File: src/rtl/sel_pipe_pkg.sv
// Shared constants and helpers for the registered N-way selector.
package sel_pipe_pkg;

  localparam int ERR_CNT_W = 8;

  function automatic int sel_w_of(input int n);
    return (n < 2) ? 1 : $clog2(n);
  endfunction

endpackage

File: src/rtl/sel_skid_reg.sv
// Two-entry valid/ready skid buffer on an opaque payload.
module sel_skid_reg #(
  parameter int W = 6
) (
  input  logic         clk,
  input  logic         rst_n,
  input  logic [W-1:0] in_data,
  input  logic         in_valid,
  output logic         in_ready,
  output logic [W-1:0] out_data,
  output logic         out_valid,
  input  logic         out_ready
);

  logic         or_v;
  logic         sk_v;
  logic [W-1:0] or_d;
  logic [W-1:0] sk_d;
  logic         in_xfer;

  // in_ready comes straight from a flop, so out_ready never reaches it
  assign in_ready  = !sk_v;
  assign in_xfer   = in_valid && !sk_v;
  assign out_data  = or_d;
  assign out_valid = or_v;

  always_ff @(posedge clk) begin
    if (!rst_n) begin
      or_v <= 1'b0;
      sk_v <= 1'b0;
      or_d <= '0;
      sk_d <= '0;
    end else if (!or_v || out_ready) begin
      if (sk_v) begin
        or_v <= 1'b1;
        or_d <= sk_d;
        sk_v <= 1'b0;
      end else begin
        or_v <= in_xfer;
        if (in_xfer)
          or_d <= in_data;
      end
    end else if (in_xfer) begin
      sk_v <= 1'b1;
      sk_d <= in_data;
    end
  end

endmodule

File: src/rtl/sel_pipe_mux.sv
// Registered N-way selector with skid buffer and select-range check.
// Optional saturating error counter: define SEL_ERR_CNT_EN.
module sel_pipe_mux
  import sel_pipe_pkg::*;
#(
  parameter int WIDTH  = 5,
  parameter int NUM_IN = 2,
  parameter int SEL_W  = sel_w_of(NUM_IN)
) (
  input  logic                    clk,
  input  logic                    rst_n,
  input  logic [NUM_IN*WIDTH-1:0] in_data,
  input  logic [SEL_W-1:0]        in_sel,
  input  logic                    in_valid,
  output logic                    in_ready,
  output logic [WIDTH-1:0]        out_data,
  output logic                    out_sel_err,
  output logic                    out_valid,
`ifdef SEL_ERR_CNT_EN
  output logic [ERR_CNT_W-1:0]    err_cnt,
`endif
  input  logic                    out_ready
);

  typedef logic [WIDTH-1:0] data_t;
  typedef struct packed {
    logic  err;
    data_t data;
  } entry_t;

  entry_t cap;
  entry_t held;
  logic   sel_bad;

  generate
    if ((1 << SEL_W) == NUM_IN) begin : g_pow2
      assign sel_bad = 1'b0;
    end else begin : g_range
      assign sel_bad = (int'(in_sel) >= NUM_IN);
    end
  endgenerate

  // an out-of-range select matches no channel and leaves data at zero
  always_comb begin
    cap = '0;
    for (int k = 0; k < NUM_IN; k++)
      if (in_sel == SEL_W'(k))
        cap.data = in_data[k*WIDTH +: WIDTH];
    cap.err = sel_bad;
  end

  sel_skid_reg #(
    .W($bits(entry_t))
  ) u_skid (
    .clk       (clk),
    .rst_n     (rst_n),
    .in_data   (cap),
    .in_valid  (in_valid),
    .in_ready  (in_ready),
    .out_data  (held),
    .out_valid (out_valid),
    .out_ready (out_ready)
  );

  assign out_data    = held.data;
  assign out_sel_err = held.err;

`ifdef SEL_ERR_CNT_EN
  always_ff @(posedge clk) begin
    if (!rst_n)
      err_cnt <= '0;
    else if (in_valid && in_ready && sel_bad && err_cnt != '1)
      err_cnt <= err_cnt + 1'b1;
  end
`endif

endmodule
File: config.mk
export PLATFORM = asap7
export DESIGN_NAME = sel_pipe_mux
export DESIGN_NICKNAME = d
export VERILOG_FILES = /design/src/rtl/sel_pipe_pkg.sv /design/src/rtl/sel_skid_reg.sv /design/src/rtl/sel_pipe_mux.sv
export SDC_FILE = /design/constraint.sdc
export NUM_CORES = 1
export LEC_CHECK = 0
export BUFFER_PORTS_ARGS = -buffer_cell BUFx2_ASAP7_75t_R
export CORE_MARGIN = 1
export CORE_UTILIZATION = 50
export CORNER = WC
export DETAILED_ROUTE_END_ITERATION = 16
export PLACE_DENSITY = 0.78
export SLEW_MARGIN = 40
export SYNTH_ARGS = -nofsm -noshare
export SYNTH_HDL_FRONTEND = slang
export SYNTH_SLANG_ARGS = --single-unit
File: constraint.sdc
# times in ps, capacitances in fF
create_clock -name clk -period 360 [get_ports clk]
set_clock_uncertainty 15 [all_clocks]
set_input_delay 18 -clock clk [delete_from_list [all_inputs] [get_ports clk]]
set_output_delay 18 -clock clk [all_outputs]
set_load 2 [all_outputs]
# After elaboration in Yosys (flattened, before gate mapping)
# Cells that the tools add are included.
# classes
muxes,4
n_reduce_logical,8
bitwise,2
# op_table
operator,count
2-to-1 mux 6 bit,2
2-to-1 mux 5 bit,1
AND reduction 2 bit,2
logical NOT 1 bit,2
NOT 1 bit,2
nonzero test 2 bit,1
OR reduction 2 bit,1
logical AND 1 bit,1
logical OR 1 bit,1
2-to-1 mux 1 bit,1
# word_totals
word_cells,18
register_bits,13
output_inout_bits,8
input_bits,15

# Depth between registers and ports, before layout
# Gate-level depths: netlist (run 1).
# depth
word_depth,4
depth_mapped,6
depth_no_buf,4

# Cells and area by module
# Synthesis (run 1) repeated with hierarchy kept, for this count alone.
# unflattened
cells_unflattened,94
area_unflattened_um2,11.431
# by_module_without_submodules
mod,area_per_inst_um2,cells_per_inst,instances,seq_area_each_um2
sel_skid_reg,10.381,82,1,4.082
sel_pipe_mux,1.050,12,1,0.000

# Least setup slack after synthesis (run 1)
# No wires, ideal clock.
# synth_timing
path_type,flip-flop to flip-flop
from,register u_skid.sk_v
to,register u_skid.sk_d[0]
synth_period_minus_slack_ps,335.9
path_buffers,2
path_stages_with_launch,7
slack_ps,24.1
setup_time_ps,26.8
t_arrival_ps,294.0
required_time_ps,318.2
path_cell_list,DFFHQNx1 INVx2 OR4x1 BUFx6f NAND2x1 OA211x2 BUFx6f
# synth_between
elab_chain_len,3
# synth_rtl
element,line,text
"start, declared",sel_skid_reg.sv:16,logic sk_v;
"start signal, assigned",sel_skid_reg.sv:30,sk_v <= 1'b0;
"start signal, assigned",sel_skid_reg.sv:37,sk_v <= 1'b0;
"start signal, assigned",sel_skid_reg.sv:44,sk_v <= 1'b1;
logical NOT 1 bit,sel_skid_reg.sv:23,assign in_xfer = in_valid && !sk_v;
logical AND 1 bit,sel_skid_reg.sv:23,
AND reduction 2 bit (no line),n/a,
"end signal, assigned",sel_skid_reg.sv:45,sk_d <= in_data;
"end, declared",sel_skid_reg.sv:18,logic [W-1:0] sk_d;
# No other way between the ends.
# A chain may end at the register's enable or synchronous reset.

# Final worst setup path (run 1)
# layout_timing
from,register u_skid.sk_v
to,register u_skid.or_d[0] (netlist: u_skid.out_data[0])
# layout_between
elab_chain_len,4
word_cells_on_any_way,5
cone_classes,1 x mux; 4 x reduce/logical
# layout_rtl
element,line,text
logical NOT 1 bit,sel_skid_reg.sv:23,
logical AND 1 bit,sel_skid_reg.sv:23,
nonzero test 2 bit (no line),n/a,
AND reduction 2 bit (no line),n/a,
"end signal, assigned",sel_skid_reg.sv:36,or_d <= sk_d;
"end signal, assigned",sel_skid_reg.sv:41,or_d <= in_data;
"end, declared",sel_skid_reg.sv:17,logic [W-1:0] or_d;
# Parallel ways exist; a longest one is shown, timed or not.

==> results of run 1 <==
==> state kept, by name, indices dropped and copies added, names as in the netlist <==
signal            count
u_skid.sk_v           1
u_skid.out_data       5
u_skid.sk_d           5
u_skid.out_valid      1
==> area by class of cell <==
| class | count | share of cell area |
|---|---|---|
| repair buffers | 24 | 0.160 |
| well taps | 30 | 0.0796 |
| tie cells | 1 | 0.00398 |
| flip-flops and latches | 12 | 0.318 |
| clock buffers | 3 | 0.0199 |
| inverters | 9 | 0.0385 |
| multi-input cells | 43 | 0.379 |
==> worst max path at each step <==
stage                                       start                              end
detailed placement       u_skid.sk_v$_SDFFE_PP0P_  u_skid.out_data[1]$_SDFFE_PN0P_
floorplan                u_skid.sk_v$_SDFFE_PP0P_      u_skid.sk_d[0]$_SDFFE_PN0P_
finish                   u_skid.sk_v$_SDFFE_PP0P_  u_skid.out_data[0]$_SDFFE_PN0P_
CTS                      u_skid.sk_v$_SDFFE_PP0P_  u_skid.out_data[0]$_SDFFE_PN0P_
global route             u_skid.sk_v$_SDFFE_PP0P_  u_skid.out_data[0]$_SDFFE_PN0P_
global placement    u_skid.out_valid$_SDFFE_PN0P_      u_skid.sk_d[4]$_SDFFE_PN0P_
==> cells by family after synthesis <==
group	Yosys count
buffers and inverters	23
other	1
AOI/OAI and AO/OA	23
and+or+nand+nor	20
DFF	12
==> power by group through the flow <==
stage	combinational (mW)	sequential, mW	clock [mW]
floorplan	0.0119	0.0355	0
global placement	0.0134	0.0356	0
detailed placement	0.0135	0.0356	0
CTS	0.0138	0.0345	0.0159
global route	0.0145	0.0345	0.0171
finish	0.0137	0.0344	0.0160
==> worst reg2reg max path, stage by stage, from the launching register on <==
cell and delay, ps:
DFFHQNx1 95, INVx2 20, BUFx3 46, OA21x2 44, OA21x2 39, AO32x1 41
==> stage by stage <==
step | std cells | instance area (sq um) | worst slack, ps
5_1_grt | 122 | 11.0 | 30.1
4_1_cts | 122 | 11.0 | 40.0
6_report | 122 | 11.0 | 38.6
2_1_floorplan | 79 | 9.62 | 24.1
3_5_place_dp | 117 | 10.6 | 42.6
3_3_place_gp | 117 | 10.6 | 45.5
==> routing by layer <==
| layer | vias up | wire, microns | GRT usage |
|---|---|---|---|
| M5 | 0 | 8 | 0.0229 |
| M7 | - | 0 | 0 |
| M3 | 43 | 67 | 0.0931 |
| M2 | 350 | 61 | 0.107 |
| M4 | 13 | 16 | 0.0255 |
| M6 | 0 | 0 | 0 |
| M1 | 279 | - | - |
==> synth_stat cells <==
library cell and instances:
OA21x2 7, OR3x1 1, INVx1 7, NOR2x1 1, AO21x1 6, TIELOx1 1, BUFx3 2, OA211x2 5
INVx2 2, DFFHQNx1 12, AND2x2 7, OR4x1 1, BUFx2 6, NAND2x1 10, BUFx6f 6, AO32x1 5
==> results.json, run 1 <==
{
  "status": "completed",
  "post_synth_xor_area_fraction": 0,
  "worst_slew_pin_slew_ps": 124,
  "fin_hold_ws_ps": 13.1,
  "vias": 685,
  "pin_count": 23,
  "max_freq_mhz": 3110,
  "final-seq-area_sq_um": 3.50,
  "clkSinkCount": 12,
  "rsz0062_at_grt": "no",
  "fin_nets": 109,
  "syn_inst": 79,
  "synth_cell_types": 16,
  "cts_buffer_depth": 2,
  "die_x_microns": 6.39,
  "core_sq_um": 17.5,
  "multi_input_area_sq_um": 4.17,
  "yosysSeqAreaShare": 0.364,
  "start_util": 0.550,
  "regToRegSetupSlack_ps": 39,
  "wl_per_cell_microns": 1.27,
  "root_buffer": "BUFx2",
  "h-tree-depth": 1,
  "drive_above_1_share": 0.522,
  "fillers": 112,
  "crit_family": "compound AO/OA/AOI/OAI gates",
  "synth_comb_area_leader": "compound AO/OA/AOI/OAI gates",
  "grt_pass1_wl_microns": 274,
  "path_class": "reg -> reg",
  "antenna_left": 0,
  "yosys.area_share.simple": 0.183,
  "grt_start_max_net_pins": 13,
  "grt_pass1_vias": 685,
  "synthToLayoutAreaGrowth_pct": 14.2,
  "final_common_cell": "BUFx2",
  "portBuffers": 21,
  "leakage_nw": 127,
  "power.switching_mw": 0.0162,
  "syn_nets": 94,
  "wirelength_microns": 155,
  "post_drt_via_cell_ratio": 5.61,
  "ys_warn_count": 1,
  "cp_cell_sequence": "INVx2, BUFx3, OA21x2, OA21x2, AO32x1",
  "numCtsBuffers": 3,
  "finalWeightedCongestion": 0.495,
  "fin_setup_tns_ps": 0,
  "clkTransAtPathRegs_ps": 33,
  "netlist_top_cells_area": "DFFHQNx1 36%, BUFx6f 9.1%, NAND2x1 9.1%",
  "min_path_cells": 3,
  "synthAdderAreaFrac": 0,
  "mostFrequentLayoutCells": "26 x BUFx2, 12 x DFFHQNx1, 10 x NAND2x1",
  "cts_tree": "built",
  "clockPowerShare": 0.249,
  "cp_slowest_cell": "DFFHQNx1",
  "vdd_drop_max_mv": 1.80,
  "finalSetupViolCount": 0,
  "die_height_microns": 6.39,
  "power_frac_comb": 0.214,
  "cp_max_fo": 12,
  "r2r_end": "u_skid.out_data[0]$_SDFFE_PN0P_",
  "synth_seq_cells": 12,
  "p_seq_frac": 0.537,
  "hold_viol_final": 0,
  "holdPathEnd": "u_skid.sk_v$_SDFFE_PP0P_",
  "timing.final.crit_share": 0.893,
  "syn_area_sq_um": 9.62,
  "first_pass_iters": 2,
  "synth_top_area_frac": 0.364,
  "drt_iter0_markers": 17,
  "yosys.area.top_type": "DFFHQNx1",
  "rr_startpoint": "u_skid.sk_v$_SDFFE_PP0P_",
  "drc": 0,
  "reg2regPathDepth": 5,
  "cp-end-kind": "flip-flop",
  "postCtsResizedCells": 0,
  "synth_compound_area_frac": 0.250,
  "drv_cap": 0,
  "utilization": 0.628,
  "hold_class": "in -> reg",
  "hp-start": "in_valid",
  "p_per_area_nw_per_um2": 5830,
  "overflow": 0,
  "worst_ep_required_time_ps": 383,
  "p_sw_frac": 0.252,
  "slew_headroom": 0.612,
  "startpoint_type": "flip-flop",
  "cp.depth": 5,
  "arrival_ps": 344,
  "fin_crit_ps": 321,
  "dieArea_sq_um": 40.8,
  "power.total_mw": 0.0641,
  "hpwl_microns": 126,
  "synth_area_per_cell_sq_um": 0.122,
  "rows": 15,
  "slew_viol_final": 0,
  "cts_setup_buffers": 0,
  "track_usage": 0.0504,
  "clk_latency_ps": 58,
  "antennaDiodeCount": 0,
  "holdBufCountCts": 2,
  "cpMostUsedCell": "OA21x2",
  "max_stage_delay_ps": 95,
  "internal_power_mw": 0.0478,
  "path_buf_inv": 2
}
Power figures use the tool's default switching activity.
==> run 2: changes to the inputs <==
--- a/config.mk
+++ b/config.mk
@@ -10,6 +10,7 @@
 export CORE_UTILIZATION = 50
 export CORNER = WC
 export DETAILED_ROUTE_END_ITERATION = 16
+export GPL_TIMING_DRIVEN = 0
 export PLACE_DENSITY = 0.78
 export SLEW_MARGIN = 40
 export SYNTH_ARGS = -nofsm -noshare
==> results.json, run 2 (synthesized netlist as in run 1, its figures left out) <==
{
  "grt_use_m3": 0.0931,
  "clkTransAtPathRegs_ps": 32,
  "worst_slew_pin_slew_ps": 59.0,
  "final_common_cell": "BUFx2",
  "slew_headroom": 0.816,
  "cts_buffer_depth": 2,
  "grt_pass1_vias": 717,
  "die_height_microns": 6.39,
  "grt_pass1_wl_microns": 280,
  "vdd_drop_max_mv": 2.01,
  "dieArea_sq_um": 40.8,
  "cts_setup_buffers": 0,
  "arrival_ps": 359,
  "power.total_mw": 0.0671,
  "cp-end-kind": "flip-flop",
  "fin_crit_ps": 331,
  "postCtsResizedCells": 0,
  "finalWeightedCongestion": 0.489,
  "timing.final.crit_share": 0.919,
  "post_drt_via_cell_ratio": 5.31,
  "utilization": 0.708,
  "grt_start_max_net_pins": 11,
  "use_m4": 0.0255,
  "start_util": 0.550,
  "vias": 717,
  "rows": 15,
  "drive_above_1_share": 0.581,
  "first_pass_iters": 2,
  "hpwl_microns": 135,
  "gr-usage-m2": 0.117,
  "max_freq_mhz": 3020,
  "antenna_left": 0,
  "leakage_nw": 173,
  "hold_class": "in -> reg",
  "overflow": 0,
  "clk_latency_ps": 58,
  "hold_viol_final": 0,
  "clkSinkCount": 12,
  "fillers": 108,
  "path_class": "reg -> reg",
  "drt_iter0_markers": 21,
  "worst_ep_required_time_ps": 388,
  "numCtsBuffers": 3,
  "portBuffers": 21,
  "wl_per_cell_microns": 1.20,
  "p_per_area_nw_per_um2": 5420,
  "fin_setup_tns_ps": 0,
  "wirelength_microns": 162,
  "antennaDiodeCount": 0,
  "drc": 0,
  "drv_cap": 0,
  "die_x_microns": 6.39,
  "core_sq_um": 17.5,
  "rsz0062_at_grt": "no",
  "track_usage": 0.0545,
  "h-tree-depth": 1,
  "fin_nets": 122,
  "cp_max_fo": 10,
  "synthToLayoutAreaGrowth_pct": 28.8,
  "pin_count": 23,
  "fin_hold_ws_ps": 12.5,
  "mostFrequentLayoutCells": "32 x BUFx2, 12 x DFFHQNx1, 10 x NAND2x1",
  "grt_busiest_layer": "M2",
  "root_buffer": "BUFx2",
  "status": "completed",
  "finalSetupViolCount": 0,
  "slew_viol_final": 0,
  "startpoint_type": "flip-flop",
  "cts_tree": "built"
}
-- run 2: cell count changes in the layout (fill, tap and decap cells not counted), sizes merged --
cell  previous run  this run
BUF             27        40
-- run 2: final timing paths --
check                                                      from  depth (start not counted)  slack, ps                         endpoint
worst max-delay path                   u_skid.sk_v$_SDFFE_PP0P_                          6         29      u_skid.sk_d[0]$_SDFFE_PN0P_
worst min-delay path                                   in_valid                          3         12         u_skid.sk_v$_SDFFE_PP0P_
worst max register to register         u_skid.sk_v$_SDFFE_PP0P_                          6         29      u_skid.sk_d[0]$_SDFFE_PN0P_
worst min register to register  u_skid.out_data[0]$_SDFFE_PN0P_                          3        110  u_skid.out_data[0]$_SDFFE_PN0P_
-- run 2: area by class of cell --
cell class	count	area, sq um	share of cell area
buffer	14	1.49	0.120
clock buffer	3	0.219	0.0176
multi-input combinational	43	4.17	0.336
sequential	12	3.50	0.282
tap	30	0.875	0.0706
timing repair buffer	23	1.68	0.135
inverter	9	0.423	0.0341
tie	1	0.0437	0.00353
-- run 2: per-layer routing --
metal	part of all wire	wire, microns	vias up
M5	0.080	13	0
M1	-	-	305
M2	0.42	68	354
M3	0.40	65	44
M4	0.093	15	14
M6	0	0	0
M7	0	0	-
-- run 2: repair_timing --
item | in CTS | in global routing
hold endpoints to repair | 1 | 1
endpoints found under the setup margin | 0 | 0
hold buffers | 1 | 1
-- run 2: where the power goes --
group / switching, mW / internal [mW] / total [mW]
combinational: 0.00649 / 0.0100 / 0.0167
sequential: 0.000982 / 0.0335 / 0.0345
clock: 0.00932 / 0.00668 / 0.0160
total: 0.0168 / 0.0502 / 0.0671
-- run 2: through the flow --
step / cell area, sq um / std cells / worst slack, ps
floorplan: 9.62 / 79 / 24.1
global placement: 12.0 / 130 / 29.6
detailed placement: 12.0 / 130 / 29.1
CTS: 12.3 / 134 / 28.8
global route: 12.4 / 135 / 19.2
finish: 12.4 / 135 / 29.3
-- run 2: worst max-delay path: stages (launching register included) --
cell and delay (ps):
DFFHQNx1 95, INVx2 26, OR4x1 58, BUFx6f 37
NAND2x1 16, OA211x2 43, BUFx6f 23
==> run 3: changes to the inputs <==
--- a/config.mk
+++ b/config.mk
@@ -9,8 +9,10 @@
 export CORE_MARGIN = 1
 export CORE_UTILIZATION = 50
 export CORNER = WC
+export CTS_CLUSTER_DIAMETER = 5
 export DETAILED_ROUTE_END_ITERATION = 16
 export GPL_TIMING_DRIVEN = 0
+export MAX_ROUTING_LAYER = M5
 export PLACE_DENSITY = 0.78
 export SLEW_MARGIN = 40
 export SYNTH_ARGS = -nofsm -noshare
==> results.json, run 3 (synthesized netlist as in run 1, its figures left out) <==
{
  "path_class": "reg -> reg",
  "slew_viol_final": 0,
  "wirelength_microns": 162,
  "die_x_microns": 6.39,
  "placed_area_sq_um": 12.0,
  "use_m4": 0.0204,
  "hold_class": "in -> reg",
  "dieArea_sq_um": 40.8,
  "post_drt_via_cell_ratio": 5.27,
  "final_common_cell": "BUFx2",
  "worst_ep_required_time_ps": 388,
  "h-tree-depth": 1,
  "start_util": 0.550,
  "root_buffer": "BUFx2",
  "finalWeightedCongestion": 0.518,
  "drc": 0,
  "drt_iter0_markers": 22,
  "clkSinkCount": 12,
  "wl_per_cell_microns": 1.20,
  "gr-usage-m2": 0.121,
  "cp_max_fo": 10,
  "die_height_microns": 6.39,
  "cp-end-kind": "flip-flop",
  "grt_pass1_vias": 711,
  "holdBufCountCts": 1,
  "finalSetupViolCount": 0,
  "slew_headroom": 0.816,
  "hpwl_microns": 135,
  "fin_area_sq_um": 12.4,
  "max_freq_mhz": 3030,
  "vdd_drop_max_mv": 2.01,
  "worst_slew_pin_slew_ps": 58.9,
  "grt_start_max_net_pins": 11,
  "vias": 712,
  "cts_tree": "built",
  "arrival_ps": 358,
  "grt_use_m3": 0.0962,
  "first_pass_iters": 2,
  "numCtsBuffers": 3,
  "hold_viol_final": 0,
  "timing.final.crit_share": 0.917,
  "antenna_left": 0,
  "fin_setup_tns_ps": 0,
  "fin_nets": 122,
  "leakage_nw": 173,
  "cts_buffer_depth": 2,
  "mostFrequentLayoutCells": "32 x BUFx2, 12 x DFFHQNx1, 10 x NAND2x1",
  "postCtsResizedCells": 0,
  "fin_crit_ps": 330,
  "overflow": 0,
  "grt_pass1_wl_microns": 282,
  "portBuffers": 21,
  "track_usage": 0.0711,
  "core_sq_um": 17.5,
  "rows": 15,
  "status": "completed",
  "clkTransAtPathRegs_ps": 32,
  "clk_latency_ps": 58,
  "synthToLayoutAreaGrowth_pct": 28.8,
  "drive_above_1_share": 0.581,
  "antennaDiodeCount": 0,
  "drv_cap": 0,
  "pin_count": 23,
  "grt_busiest_layer": "M2",
  "cts_setup_buffers": 0,
  "p_per_area_nw_per_um2": 5410,
  "rsz0062_at_grt": "no",
  "startpoint_type": "flip-flop"
}
## run 3: cell counts in the layout (fill, tap and decap cells not counted)
Identical to the previous run, type by type.
## run 3: final cells by class
class	count	area, sq um
multi-input cells	43	4.17
tie cells	1	0.0437
clock buffers	3	0.219
well taps	30	0.875
fillers	108	5.10
plain buffers	14	1.49
inverters	9	0.423
flip-flops and latches	12	3.50
repair buffers	23	1.68
## run 3: final timing paths
| kind | startpoint | end | slack [ps] | cells past startpoint |
|---|---|---|---|---|
| hold / removal | in_valid | u_skid.sk_v$_SDFFE_PP0P_ | 13 | 3 |
| setup reg to reg | u_skid.sk_v$_SDFFE_PP0P_ | u_skid.sk_d[0]$_SDFFE_PN0P_ | 30 | 6 |
| setup / recovery | u_skid.sk_v$_SDFFE_PP0P_ | u_skid.sk_d[0]$_SDFFE_PN0P_ | 30 | 6 |
| hold reg to reg | u_skid.out_data[0]$_SDFFE_PN0P_ | u_skid.out_data[0]$_SDFFE_PN0P_ | 110 | 3 |
## run 3: per-layer routing
layer  vias up  routed length [microns]
M7           -                        0
M6           0                        0
M5           0                       11
M4          14                       10
M3          35                       68
M2         358                       72
M1         305                        -
## run 3: critical path, cell delays in order (launching register included)
cell      delay, ps
DFFHQNx1         95
INVx2            26
OR4x1            58
BUFx6f           37
NAND2x1          16
OA211x2          43
BUFx6f           23
## run 3: report_power, final
part           internal [mW]  switching (mW)  total, mW
combinational         0.0100         0.00650     0.0167
clock                0.00668         0.00928     0.0160
sequential            0.0335        0.000982     0.0345
## run 3: metrics by stage
stage                     hold WS, ps  worst slack (ps)  std cells  power, mW   util
after floorplan                  29.7              24.1         79     0.0474      -
after global placement           60.6              29.6        130     0.0519  0.688
after detailed placement         62.4              29.1        130     0.0520  0.688
after CTS                       0.139              28.8        134     0.0674  0.704
after global routing             8.73              19.2        135     0.0695  0.708
final                            12.7              30.0        135     0.0671  0.708
